## config.mk

```make
export PLATFORM = asap7
export DESIGN_NAME = axi4s_rr_arbiter
export DESIGN_NICKNAME = d
export VERILOG_FILES = /design/src/rtl/axi4s_rr_arbiter.sv
export SDC_FILE = /design/constraint.sdc
export NUM_CORES = 1
export LEC_CHECK = 0
export BUFFER_PORTS_ARGS = -buffer_cell BUFx2_ASAP7_75t_R
export CORE_MARGIN = 1.2
export CORE_UTILIZATION = 43
export CORNER = TC
export DETAILED_ROUTE_END_ITERATION = 6
export PLACE_DENSITY = 0.87
export SKIP_LAST_GASP = 1
export SYNTH_ARGS = -nofsm -noshare
export SYNTH_HDL_FRONTEND = slang
export SYNTH_SLANG_ARGS = --single-unit
```

## constraint.sdc

```tcl
# times in ps, capacitances in fF
create_clock -name clk -period 550 [get_ports clk]
set_input_delay 27.5 -clock clk [delete_from_list [all_inputs] [get_ports clk]]
set_output_delay 27.5 -clock clk [all_outputs]
set_load 10 [all_outputs]
```

## src/rtl/axi4s_rr_arbiter.sv

```systemverilog
// axi4s_rr_arbiter: N:1 AXI4-Stream arbiter, round-robin and packet-locked.
// The grant is taken in IDLE and held until the owner's tlast beat handshakes.
module axi4s_rr_arbiter #(
   parameter int NR_OF_SLAVES_P   = 4,
   parameter int AXI_DATA_WIDTH_P = 32,
   parameter int AXI_STRB_WIDTH_P = 4,
   parameter int AXI_KEEP_WIDTH_P = 4,
   parameter int AXI_ID_WIDTH_P   = 2,
   parameter int AXI_DEST_WIDTH_P = 2,
   parameter int AXI_USER_WIDTH_P = 1,
   localparam int GNT_WIDTH_P     = $clog2(NR_OF_SLAVES_P)
) (
   input  logic                                         clk,
   input  logic                                         rst,
   input  logic [NR_OF_SLAVES_P-1:0]                    s_tvalid,
   output logic [NR_OF_SLAVES_P-1:0]                    s_tready,
   input  logic [NR_OF_SLAVES_P*AXI_DATA_WIDTH_P-1:0]   s_tdata,
   input  logic [NR_OF_SLAVES_P*AXI_STRB_WIDTH_P-1:0]   s_tstrb,
   input  logic [NR_OF_SLAVES_P*AXI_KEEP_WIDTH_P-1:0]   s_tkeep,
   input  logic [NR_OF_SLAVES_P-1:0]                    s_tlast,
   input  logic [NR_OF_SLAVES_P*AXI_ID_WIDTH_P-1:0]     s_tid,
   input  logic [NR_OF_SLAVES_P*AXI_DEST_WIDTH_P-1:0]   s_tdest,
   input  logic [NR_OF_SLAVES_P*AXI_USER_WIDTH_P-1:0]   s_tuser,
   output logic                                         m_tvalid,
   input  logic                                         m_tready,
   output logic [AXI_DATA_WIDTH_P-1:0]                  m_tdata,
   output logic [AXI_STRB_WIDTH_P-1:0]                  m_tstrb,
   output logic [AXI_KEEP_WIDTH_P-1:0]                  m_tkeep,
   output logic                                         m_tlast,
   output logic [AXI_ID_WIDTH_P-1:0]                    m_tid,
   output logic [AXI_DEST_WIDTH_P-1:0]                  m_tdest,
   output logic [AXI_USER_WIDTH_P-1:0]                  m_tuser,
   output logic [GNT_WIDTH_P-1:0]                       m_gnt,
   output logic                                         m_busy
);

   typedef enum logic {
      IDLE,
      LOCKED
   } state_t;

   localparam logic [GNT_WIDTH_P-1:0] LAST_IDX =
      GNT_WIDTH_P'(NR_OF_SLAVES_P - 1);

   state_t                  state_q;
   state_t                  state_d;
   logic [GNT_WIDTH_P-1:0]  gnt_q;
   logic [GNT_WIDTH_P-1:0]  gnt_d;
   logic [GNT_WIDTH_P-1:0]  ptr_q;
   logic [GNT_WIDTH_P-1:0]  ptr_d;

   logic                    req_found;
   logic [GNT_WIDTH_P-1:0]  req_idx;
   logic [GNT_WIDTH_P-1:0]  cand;
   int                      idx;

   logic [AXI_DATA_WIDTH_P-1:0] data_a [NR_OF_SLAVES_P];
   logic [AXI_STRB_WIDTH_P-1:0] strb_a [NR_OF_SLAVES_P];
   logic [AXI_KEEP_WIDTH_P-1:0] keep_a [NR_OF_SLAVES_P];
   logic [AXI_ID_WIDTH_P-1:0]   id_a   [NR_OF_SLAVES_P];
   logic [AXI_DEST_WIDTH_P-1:0] dest_a [NR_OF_SLAVES_P];
   logic [AXI_USER_WIDTH_P-1:0] user_a [NR_OF_SLAVES_P];

   for (genvar i = 0; i < NR_OF_SLAVES_P; i++) begin : g_unpack
      assign data_a[i] = s_tdata[i*AXI_DATA_WIDTH_P +: AXI_DATA_WIDTH_P];
      assign strb_a[i] = s_tstrb[i*AXI_STRB_WIDTH_P +: AXI_STRB_WIDTH_P];
      assign keep_a[i] = s_tkeep[i*AXI_KEEP_WIDTH_P +: AXI_KEEP_WIDTH_P];
      assign id_a[i]   = s_tid[i*AXI_ID_WIDTH_P +: AXI_ID_WIDTH_P];
      assign dest_a[i] = s_tdest[i*AXI_DEST_WIDTH_P +: AXI_DEST_WIDTH_P];
      assign user_a[i] = s_tuser[i*AXI_USER_WIDTH_P +: AXI_USER_WIDTH_P];
   end

   // First requester at or after the pointer, wrapping; indices >= NR never appear.
   always_comb begin
      req_found = 1'b0;
      req_idx   = '0;
      cand      = '0;
      idx       = 0;
      for (int k = 0; k < NR_OF_SLAVES_P; k++) begin
         idx = int'(ptr_q) + k;
         if (idx >= NR_OF_SLAVES_P) begin
            idx = idx - NR_OF_SLAVES_P;
         end
         cand = GNT_WIDTH_P'(idx);
         if (!req_found && s_tvalid[cand]) begin
            req_found = 1'b1;
            req_idx   = cand;
         end
      end
   end

   always_ff @(posedge clk) begin
      if (rst) begin
         state_q <= IDLE;
         gnt_q   <= '0;
         ptr_q   <= '0;
      end else begin
         state_q <= state_d;
         gnt_q   <= gnt_d;
         ptr_q   <= ptr_d;
      end
   end

   always_comb begin
      state_d  = state_q;
      gnt_d    = gnt_q;
      ptr_d    = ptr_q;
      s_tready = '0;
      m_tvalid = 1'b0;
      m_busy   = 1'b0;
      m_tdata  = data_a[gnt_q];
      m_tstrb  = strb_a[gnt_q];
      m_tkeep  = keep_a[gnt_q];
      m_tlast  = s_tlast[gnt_q];
      m_tid    = id_a[gnt_q];
      m_tdest  = dest_a[gnt_q];
      m_tuser  = user_a[gnt_q];
      unique case (state_q)
         IDLE: begin
            if (req_found) begin
               gnt_d   = req_idx;
               state_d = LOCKED;
            end
         end
         LOCKED: begin
            m_busy          = 1'b1;
            m_tvalid        = s_tvalid[gnt_q];
            s_tready[gnt_q] = m_tready;
            if (m_tvalid && m_tready && m_tlast) begin
               state_d = IDLE;
               ptr_d   = (gnt_q == LAST_IDX) ? '0 : gnt_q + 1'b1;
            end
         end
      endcase
   end

   assign m_gnt = gnt_q;

endmodule

```

; ---- After elaboration in Yosys (flattened, before gate mapping)
; Index checks and enable logic that the tools add are counted.
[op_classes]
n_shift = 0
n_bitwise = 3
n_reduce_logical = 11
n_addsub = 8
div = 0
magnitude_cmp = 11
mux = 51
n_eq_ne = 1
multipliers = 0
[op_table]
columns = op, count
row1 = binary-select mux 32 bit (select 2 bit), 1
row2 = 2-to-1 mux 32 bit, 2
row3 = 2-to-1 mux 2 bit, 13
row4 = 2-to-1 mux 4 bit, 5
row5 = 2-to-1 mux 1 bit, 17
row6 = binary-select mux 4 bit (select 2 bit), 2
row7 = "less-than comparator 2 x 3 -> 1 bit, second input constant", 5
row8 = binary-select mux 1 bit (select 2 bit), 7
row9 = ">= comparator 3 bit, second input constant", 4
row10 = binary-select mux 2 bit (select 2 bit), 2
row11 = "subtractor 2 x 1 -> 2 bit, second input constant", 4
row12 = "adder 2 x 2 -> 3 bit, second input constant", 2
row13 = logical AND 1 bit, 6
row14 = bitwise AND 4 bit, 1
row15 = AND reduction 2 bit, 2
row16 = "adder 2 x 1 -> 3 bit, second input constant", 1
row17 = ">= comparator 2 x 3 -> 1 bit, second input constant", 1
row18 = zero test 1 bit, 3
row19 = inverter 2 -> 3 bit, 1
row20 = "adder 2 x 1 -> 2 bit, second input constant", 1
row21 = demux 1 bit (select 2 bit), 1
row22 = "equality test 2 bit, second input constant", 1
row23 = ">= comparator 2 x 1 -> 1 bit, second input constant", 1
row24 = case mux 1 bit (2 select lines), 1
row25 = inverter 1 bit, 1
[word_totals]
ff_bits = 5
n_memories = 0
output_inout_bits = 54
inputBits = 191
ram_bits = 0
wordCells = 88
latchBits = 0
rom_bits = 0

; ---- Logic depth before layout (Yosys ltp)
; Gate-level depths: netlist (run 1).
[logic_depth]
ltp_word = 16
depth_mapped = 6
mapped_depth_nobuf = 5

; ---- Least setup slack after synthesis (run 1)
; Ideal clock, no wire load.
[synth_timing]
path_kind = register to output
from = register gnt_q[1], in the netlist m_gnt[1]
to = output s_tready[2]
required_time_ps = 522.5
path_stages_with_launch = 5
slack_ps = 287.1
arrival_ps = 235.4
path_buffers = 2
cell_sequence = DFFHQNx1 INVx1 BUFx2 BUFx2 AND3x1
[synth_via]
elab_chain_len = 6
elab_cells_between_ends = 7
classes_between = order compare: 2 / mux: 3 / bitwise: 1 / reduce/logical: 1
[synth_lines]
columns = item, line_no
row1 = from (decl), 47  ; logic [GNT_WIDTH_P-1:0] gnt_q;
row2 = from (signal assigned), 99  ; gnt_q <= gnt_d;
row3 = less-than comparator 2 x 3 -> 1 bit (implied by the code) or >= comparator 2 x 1 -> 1 bit (tied branches), 128  ; s_tready[gnt_q] = m_tready;
row4 = logical AND 1 bit (implied by the code), 128
row5 = 2-to-1 mux 1 bit (implied by the code), 128
row6 = demux 1 bit (select 2 bit) *, 128
row7 = bitwise AND 4 bit (no source line) *, --
row8 = 2-to-1 mux 4 bit *, 118  ; unique case (state_q)
row9 = to (decl), 16  ; output logic [NR_OF_SLAVES_P-1:0] s_tready,
; Every way passes the cells marked *; elsewhere a longest branch is shown, timed or not.

; ---- Final worst setup path (run 1)
[layout_timing]
from = register gnt_q[1], in the netlist m_gnt[1]
to = output m_tstrb[1]
[layout_via]
elab_chain_len = 4
[layout_lines]
columns = item, line_no
row1 = inverter 2 -> 3 bit (implied by the code), 112  ; m_tstrb = strb_a[gnt_q];
row2 = binary-select mux 4 bit (select 2 bit), 112
row3 = 2-to-1 mux 4 bit (implied by the code) (2 in series), 112
row4 = to (decl), 27  ; output logic [AXI_STRB_WIDTH_P-1:0] m_tstrb,
; No other way between the ends. The select of a mux whose other input is x is not followed.

==> results of run 1 <==
per-stage QoR:
step | utilization (%) | hold slack [ps] | setup WS [ps] | total power [mW]
global route | 68.1 | 22.8 | 150 | 0.195
floorplan | - | 43.1 | 287 | 0.137
finish | 68.1 | 23.8 | 142 | 0.189
detailed placement | 67.7 | 60.9 | 214 | 0.178
CTS | 68.1 | 22.5 | 174 | 0.189
global placement | 67.7 | 59.8 | 217 | 0.176
Yosys cell counts:
master / instances / area, um^2
INVx2: 1 / 0.0583
AO21x1: 97 / 8.49
OA21x2: 49 / 5.00
NOR2x1: 2 / 0.175
AND2x4: 1 / 0.146
OR2x2: 46 / 4.02
OR3x1: 1 / 0.0875
XOR2x2: 1 / 0.160
AND2x2: 97 / 8.49
OR4x1: 2 / 0.204
BUFx2: 28 / 2.04
AND3x1: 3 / 0.262
OA222x2: 1 / 0.175
BUFx4f: 1 / 0.117
INVx1: 11 / 0.481
AO32x1: 1 / 0.117
NAND2x1: 7 / 0.612
BUFx3: 1 / 0.0875
DFFHQNx1: 5 / 1.46
BUFx6f: 1 / 0.146
OA211x2: 7 / 0.816
NAND3x1: 1 / 0.160
NOR2x2: 1 / 0.146
routing by layer:
layer	wire, um	global-route usage, %	vias up
M3	465	19.9	378
M2	348	22.3	1958
M7	0	0	-
M5	138	6.05	2
M1	-	-	1669
M6	0	0	2
M4	253	6.55	122
sequential cells by signal (all words and copies together), names as in the netlist:
signal and flops:
m_gnt 2, ptr_q 2, state_q 1
worst register-to-register path: cells and delay by family, from the launching register on:
| kind | cells | stage delay [ps] |
|---|---|---|
| AND/OR/NAND/NOR | 2 | 121 |
| buffers and inverters | 1 | 62 |
| AO/OA/AOI/OAI | 3 | 95 |
| flip-flops | 1 | 61 |
kinds of logic after synthesis:
kind of cell	Yosys count
AO/OA/AOI/OAI	155
buffers and inverters	43
flip-flops	5
AND/OR/NAND/NOR	161
XOR/XNOR	1
power by group:
group / switching, mW / internal, mW / leakage (nW)
logic: 0.0899 / 0.0751 / 45.8
registers: 0.000511 / 0.0118 / 1.17
clock network: 0.00442 / 0.00727 / 0.273
path summary, 6_finish.rpt:
kind | from | end | slack, ps | cells after the start
worst max register to register | m_gnt[1] | ptr_q[1] | 206 | 6
worst min-delay path | rst | m_gnt[1] | 24 | 3
worst min register to register | state_q | state_q | 89 | 2
worst max-delay path | m_gnt[1] | m_tstrb[1] | 142 | 6
final cells by class:
type / instances / area, um^2 / share of cell area (%)
Multi-Input combinational cell: 317 / 29.1 / 56.4
Timing Repair Buffer: 248 / 18.3 / 35.4
Tap cell: 64 / 1.87 / 3.62
Sequential cell: 5 / 1.47 / 2.86
Inverter: 12 / 0.554 / 1.08
Clock buffer: 4 / 0.292 / 0.566
==> impl_metrics.py, run 1 <==
metrics = {
    "synth": {
        "syn_avg_cell_area_um2": 0.0916,
        "synthXorXnorAreaFrac_pct": 0.480,
        "ys.warnings.count": 1,
        "synth_comb_area_leader": "compound AO/OA/AOI/OAI gates",
        "ys_types": 23,
        "synth-seq-cells": 5,
        "syn_area_um2": 33.4,
        "synth_simple_gate_area_share_pct": 42.8,
        "ys_seq_area_share_pct": 4.36,
        "synth_compound_area_share_pct": 43.6,
        "synth_fa_ha_area_share_pct": 0,
        "synth_nets": 556,
        "synth_cells": 365,
    },
    "drt": {
        "routedWlPerCell_um": 1.86,
        "num_vias": 4131,
        "drt_pass1_iterations": 3,
        "ant_nets": 0,
        "finalWirelength_mm": 1.21,
        "drt_iter0_markers": 94,
        "via_per_inst": 6.36,
        "drc_errors": 0,
    },
    "sta": {
        "tns_ps": 0,
        "final_hold_viol_count": 0,
        "max_slew.worst_pin.slew_ps": 272,
        "grt_setup_unrepaired": "false",
        "slew_headroom_pct": 15.0,
        "clock_skew_ps": 1.83,
        "slew_violations": 0,
        "period_minus_slack_ps": 408,
        "setup-violations-final": 0,
        "min_period_over_period_pct": 74.1,
        "fmax_ghz": 2.45,
    },
    "setup_path": {
        "cp_max_fo": 100,
        "criticalPathCategory": "flip-flop to output pin",
        "slowest_delay_ps": 63,
        "crit_buf_inv": 2,
        "crit_chain": "BUFx3 > AND2x2 > AO21x1 > OR2x2 > OA21x2 > BUFx2",
        "worstPathRequired_ps": 523,
        "crit_arrival_ps": 380,
        "worst_setup_path_start_kind": "flip-flop",
        "worstSetupEndpointType": "output pin",
        "cp_top_family": "buffers and inverters",
        "cp_slowest_cell": "AND2x2",
    },
    "placed_design": {
        "place_area_um2": 51.2,
        "place_congestion": 0.558,
        "dp_hpwl_mm": 1.01,
        "dp_cells": 646,
        "portBuffers": 244,
    },
    "die": {
        "start_util_pct": 44.3,
        "die_h_um": 11.2,
        "rows": 32,
        "die_area_um2": 126,
        "die_x_um": 11.2,
        "fp.coreArea_um2": 75.6,
        "ios": 245,
    },
    "global_route": {
        "track_usage_pct": 11.1,
        "grt_pass1_wl_mm": 1.84,
        "grt_max_degree": 101,
        "grt_pass1_vias": 4090,
        "grt_overflow": 0,
    },
    "clock_tree": {
        "holdBufCountCts": 0,
        "tritoncts": "done",
        "clk_pin_slew_ps": 12,
        "numClockSinks": 5,
        "cts_max_level": 1,
        "ctsLongestPathBuffers": 2,
        "numCtsBuffers": 3,
        "cts_setup_buffers": 0,
        "cts_resized": 0,
        "cts-root-buf": "BUFx2",
        "insertion_delay_ps": 36,
    },
    "final_layout": {
        "fillers": 449,
        "antennaDiodeCount": 0,
        "mostFrequentLayoutCells": "BUFx2, AND2x2, AO21x1, OA21x2, OR2x2",
        "final_common_cell": "BUFx2",
        "areaGrowthSynthToFinish_pct": 54.0,
        "fin_nets": 778,
        "fin_area_um2": 51.5,
        "drive_gt1_share_pct": 78.2,
        "stdcell_count": 650,
    },
    "power": {
        "ir_drop_mv": 1.21,
        "power_density_mw_per_mm2": 3670,
        "leakagePower_nw": 47.3,
    },
    "outcome": {
        "status": "complete, no violations",
    },
    "run": {
        "cap_violations": 0,
    },
    "worst_hold_path": {
        "hold_class": "primary input to flip-flop",
    },
}
Note: power is estimated with default switching activity, not from simulation.
==> run 2: changes to the inputs <==
--- a/config.mk
+++ b/config.mk
@@ -7,10 +7,10 @@
 export LEC_CHECK = 0
 export BUFFER_PORTS_ARGS = -buffer_cell BUFx2_ASAP7_75t_R
 export CORE_MARGIN = 1.2
-export CORE_UTILIZATION = 43
+export CORE_UTILIZATION = 36
 export CORNER = TC
 export DETAILED_ROUTE_END_ITERATION = 6
-export PLACE_DENSITY = 0.87
+export PLACE_DENSITY = 0.77
 export SKIP_LAST_GASP = 1
 export SYNTH_ARGS = -nofsm -noshare
 export SYNTH_HDL_FRONTEND = slang
==> constraint.sdc (replaced) <==
# times in ps, capacitances in fF
create_clock -name clk -period 360 [get_ports clk]
set_input_delay 18 -clock clk [delete_from_list [all_inputs] [get_ports clk]]
set_output_delay 18 -clock clk [all_outputs]
set_load 10 [all_outputs]
==> impl_metrics.py, run 2 (synthesis gave the netlist of run 1 again) <==
metrics = {
    "outcome": {
        "status": "complete, no violations",
    },
    "sta": {
        "fmax_ghz": 2.94,
        "layout_setup_ws_ps": 19.6,
        "max_slew.worst_pin.slew_ps": 132,
        "clock_skew_ps": 1.45,
        "final_hold_viol_count": 0,
        "period_minus_slack_ps": 340,
        "slew_headroom_pct": 58.8,
        "whs_ps": 11.2,
        "grt_setup_unrepaired": "false",
        "slew_violations": 0,
        "tns_ps": 0,
        "setup-violations-final": 0,
        "min_period_over_period_pct": 94.6,
    },
    "power": {
        "ir_drop_mv": 1.68,
        "power_density_mw_per_mm2": 5570,
        "leakagePower_nw": 48.0,
        "total_power_mw": 0.289,
    },
    "global_route": {
        "track_usage_pct": 9.89,
        "grt_pass1_vias": 4144,
        "grt_overflow": 0,
        "grt_max_degree": 62,
        "grt_pass1_wl_mm": 1.94,
    },
    "worst_hold_path": {
        "hold_class": "primary input to flip-flop",
        "min_path_cells": 3,
    },
    "setup_path": {
        "worstPathRequired_ps": 342,
        "worstSetupEndpointType": "output pin",
        "cp_max_fo": 61,
        "reg2reg_depth": 6,
        "criticalPathCategory": "flip-flop to output pin",
        "crit_arrival_ps": 322,
        "worst_setup_path_start_kind": "flip-flop",
    },
    "clock_tree": {
        "tritoncts": "done",
        "insertion_delay_ps": 36,
        "cts-root-buf": "BUFx2",
        "cts_max_level": 1,
        "numClockSinks": 5,
        "numCtsBuffers": 3,
        "ctsLongestPathBuffers": 2,
        "cts_resized": 0,
        "holdBufCountCts": 0,
        "cts_setup_buffers": 0,
        "clk_pin_slew_ps": 13,
    },
    "run": {
        "cap_violations": 0,
    },
    "die": {
        "rows": 35,
        "ios": 245,
        "start_util_pct": 37.0,
        "die_area_um2": 145,
        "die_h_um": 12.0,
        "die_x_um": 12.0,
        "fp.coreArea_um2": 90.3,
    },
    "drt": {
        "finalWirelength_mm": 1.23,
        "num_vias": 4057,
        "routedWlPerCell_um": 1.86,
        "drt_pass1_iterations": 4,
        "ant_nets": 0,
        "drc_errors": 0,
        "via_per_inst": 6.17,
        "drt_iter0_markers": 88,
    },
    "placed_design": {
        "portBuffers": 244,
        "pre_cts_slack_ps": 60.8,
        "dp_hpwl_mm": 1.02,
        "place_congestion": 0.550,
        "dp_cells": 654,
    },
    "final_layout": {
        "areaGrowthSynthToFinish_pct": 55.4,
        "stdcell_count": 658,
        "drive_gt1_share_pct": 78.4,
        "final_common_cell": "BUFx2",
        "antennaDiodeCount": 0,
        "fin_nets": 780,
        "mostFrequentLayoutCells": "BUFx2, AND2x2, AO21x1, OA21x2, OR2x2",
    },
}
-- run 2: changes by cell type in the layout (fill, tap and decap cells not counted), sizes merged --
cell,before,now
BUF,252,254
-- run 2: path summary, 6_finish.rpt --
kind	from	endpoint	slack [ps]
worst max-delay path	m_gnt[1]	m_tdata[21]	20
worst min-delay path	rst	m_gnt[1]	11
worst max register to register	m_gnt[1]	ptr_q[1]	63
worst min register to register	state_q	state_q	90
-- run 2: metal layers --
| layer | GRT usage [%] | vias to the layer above | wire [um] |
|---|---|---|---|
| M1 | - | 1673 | - |
| M2 | 20.1 | 1910 | 401 |
| M3 | 17.4 | 349 | 478 |
| M4 | 5.22 | 125 | 201 |
| M5 | 6.22 | 0 | 143 |
| M6 | 0 | 0 | 0 |
| M7 | 0 | - | 0 |
-- run 2: power by group --
| group | total (mW) | switching (mW) | internal [mW] |
|---|---|---|---|
| clock network | 0.0182 | 0.00710 | 0.0111 |
| logic | 0.251 | 0.137 | 0.115 |
| registers | 0.0198 | 0.00180 | 0.0180 |
| total | 0.289 | 0.145 | 0.144 |
-- run 2: metrics by stage --
step | util [%] | area [um^2]
5_1_grt | 57.5 | 52.0
2_1_floorplan | - | 33.4
3_5_place_dp | 57.2 | 51.7
3_3_place_gp | 57.2 | 51.7
6_report | 57.5 | 52.0
4_1_cts | 57.5 | 52.0
-- run 2: final cells by class --
class                           count  area [um^2]
Sequential cell                     5         1.47
Tap cell                           70         2.04
Multi-Input combinational cell    317         29.1
Timing Repair Buffer              250         18.5
Inverter                           12        0.569
Clock buffer                        4        0.292
Fill cell                         548         38.3
-- run 2: worst max-delay path: stages, from the launching register on --
cell,delay [ps]
DFFHQNx2,92
INVx2,19
BUFx6f,32
AO21x1,39
OR2x2,23
OA21x2,17
BUFx2,36
==> run 3: changes to the inputs <==
--- a/config.mk
+++ b/config.mk
@@ -7,10 +7,10 @@
 export LEC_CHECK = 0
 export BUFFER_PORTS_ARGS = -buffer_cell BUFx2_ASAP7_75t_R
 export CORE_MARGIN = 1.2
-export CORE_UTILIZATION = 36
+export CORE_UTILIZATION = 40
 export CORNER = TC
 export DETAILED_ROUTE_END_ITERATION = 6
-export PLACE_DENSITY = 0.77
+export PLACE_DENSITY = 0.81
 export SKIP_LAST_GASP = 1
 export SYNTH_ARGS = -nofsm -noshare
 export SYNTH_HDL_FRONTEND = slang
==> constraint.sdc (replaced) <==
# times in ps, capacitances in fF
create_clock -name clk -period 330 [get_ports clk]
set_input_delay 16.5 -clock clk [delete_from_list [all_inputs] [get_ports clk]]
set_output_delay 16.5 -clock clk [all_outputs]
set_load 10 [all_outputs]
==> impl_metrics.py, run 3 (synthesis gave the netlist of run 1 again) <==
metrics = {
    "outcome": {
        "status": "complete, no violations",
    },
    "power": {
        "clkPwrFrac_pct": 6.2,
        "p_sw_mw": 0.158,
        "intPower_mw": 0.158,
        "pwr-share-comb_pct": 87.3,
        "switching_share_pct": 50.1,
        "power_density_mw_per_mm2": 6070,
        "leakagePower_nw": 48.5,
        "p_seq_share_pct": 6.6,
        "total_power_mw": 0.316,
        "ir_drop_mv": 2.10,
    },
    "global_route": {
        "grt_overflow": 0,
        "grt_pass1_vias": 4130,
        "grt_max_degree": 64,
        "grt_pass1_wl_mm": 1.93,
        "track_usage_pct": 11.0,
    },
    "drt": {
        "drt_pass1_iterations": 3,
        "ant_nets": 0,
        "routedWlPerCell_um": 1.90,
        "wl_m3_um": 511,
        "wl_m2_um": 367,
        "drc_errors": 0,
        "via_per_inst": 6.36,
        "drt_iter0_markers": 73,
        "num_vias": 4171,
        "wl_m4_um": 223,
        "finalWirelength_mm": 1.25,
    },
    "sta": {
        "slew_headroom_pct": 56.9,
        "tns_ps": 0,
        "whs_ps": 10.7,
        "period_minus_slack_ps": 320,
        "grt_setup_unrepaired": "false",
        "fmax_ghz": 3.12,
        "clock_skew_ps": 1.73,
        "setup-violations-final": 0,
        "final_hold_viol_count": 0,
        "layout_setup_ws_ps": 9.91,
        "max_slew.worst_pin.slew_ps": 138,
        "min_period_over_period_pct": 97.0,
        "slew_violations": 0,
    },
    "setup_path": {
        "worst_setup_path_start_kind": "flip-flop",
        "cp_slowest_cell": "DFFHQNx2",
        "crit_buf_inv": 2,
        "rr_startpoint": "m_gnt[1]",
        "crit_chain": "BUFx6f > AND2x4 > AO21x1 > AND2x2 > OA21x2 > BUFx2",
        "reg2reg_depth": 6,
        "cp_max_fo": 63,
        "cp_top_family": "buffers and inverters",
        "startpoint": "m_gnt[1]",
        "rrSetupSlack_ps": 39,
        "reg2reg_to": "ptr_q[0]",
        "slowest_delay_ps": 66,
        "endpoint": "m_tvalid",
        "worstPathRequired_ps": 314,
        "critical_path_depth": 6,
        "criticalPathCategory": "flip-flop to output pin",
        "crit_arrival_ps": 304,
        "worstSetupEndpointType": "output pin",
    },
    "die": {
        "die_area_um2": 133,
        "start_util_pct": 41.4,
        "ios": 245,
        "rows": 33,
        "fp.coreArea_um2": 80.8,
        "die_h_um": 11.5,
        "die_x_um": 11.5,
    },
    "final_layout": {
        "fin_nets": 782,
        "stdcell_count": 656,
        "drive_gt1_share_pct": 78.3,
        "areaGrowthSynthToFinish_pct": 55.7,
        "antennaDiodeCount": 0,
        "final_common_cell": "BUFx2",
        "mostFrequentLayoutCells": "BUFx2, AND2x2, AO21x1, OA21x2, OR2x2",
        "fin_area_um2": 52.1,
        "fin_util_pct": 64.4,
    },
    "placed_design": {
        "pre_cts_slack_ps": 56.0,
        "place_congestion": 0.573,
        "dp_cells": 652,
        "dp_hpwl_mm": 1.06,
        "place_area_um2": 51.8,
        "portBuffers": 244,
    },
    "clock_tree": {
        "clk_pin_slew_ps": 12,
        "holdBufCountCts": 0,
        "numCtsBuffers": 3,
        "cts_resized": 0,
        "numClockSinks": 5,
        "ctsLongestPathBuffers": 2,
        "tritoncts": "done",
        "cts_max_level": 1,
        "insertion_delay_ps": 36,
        "cts-root-buf": "BUFx2",
        "cts_setup_buffers": 0,
    },
    "worst_hold_path": {
        "hold_class": "primary input to flip-flop",
    },
    "run": {
        "cap_violations": 0,
    },
}
[run 3: area by class of cell]
| type | instances | area [um^2] |
|---|---|---|
| clock buffer | 4 | 0.292 |
| fill | 495 | 28.8 |
| inverter | 12 | 0.554 |
| multi-input combinational | 317 | 29.1 |
| sequential | 5 | 1.47 |
| tap | 66 | 1.92 |
| timing repair buffer | 252 | 18.8 |
[run 3: power by group through the flow]
stage / clock network [mW] / logic (mW) / registers [mW]
after floorplan: 0 / 0.206 / 0.0211
after CTS: 0.0196 / 0.277 / 0.0207
after global routing: 0.0210 / 0.285 / 0.0208
final: 0.0195 / 0.276 / 0.0207
after global placement: 0 / 0.275 / 0.0211
after detailed placement: 0 / 0.277 / 0.0212
[run 3: worst min-delay path by stage]
stage          slack [ps]  from  cells past startpoint       end
2_1_floorplan          32   rst                      2  m_gnt[1]
3_3_place_gp           48   rst                      3  m_gnt[1]
3_5_place_dp           49   rst                      3  m_gnt[1]
4_1_cts                10   rst                      3  m_gnt[1]
5_1_grt                10   rst                      3  m_gnt[1]
6_report               11   rst                      3  m_gnt[1]
[run 3: metal layers]
metal	part of all wire, %	GRT usage [%]
M7	0	0
M6	0	0
M5	12	6.96
M4	18	6.30
M3	41	20.0
M2	29	20.9
[run 3: worst reg2reg max path: stages, from the launching register on]
cell and delay (ps):
DFFHQNx2 66, BUFx6f 34, AND2x4 63, AO21x1 24, AO32x1 40, AO21x1 24
OA211x2 34
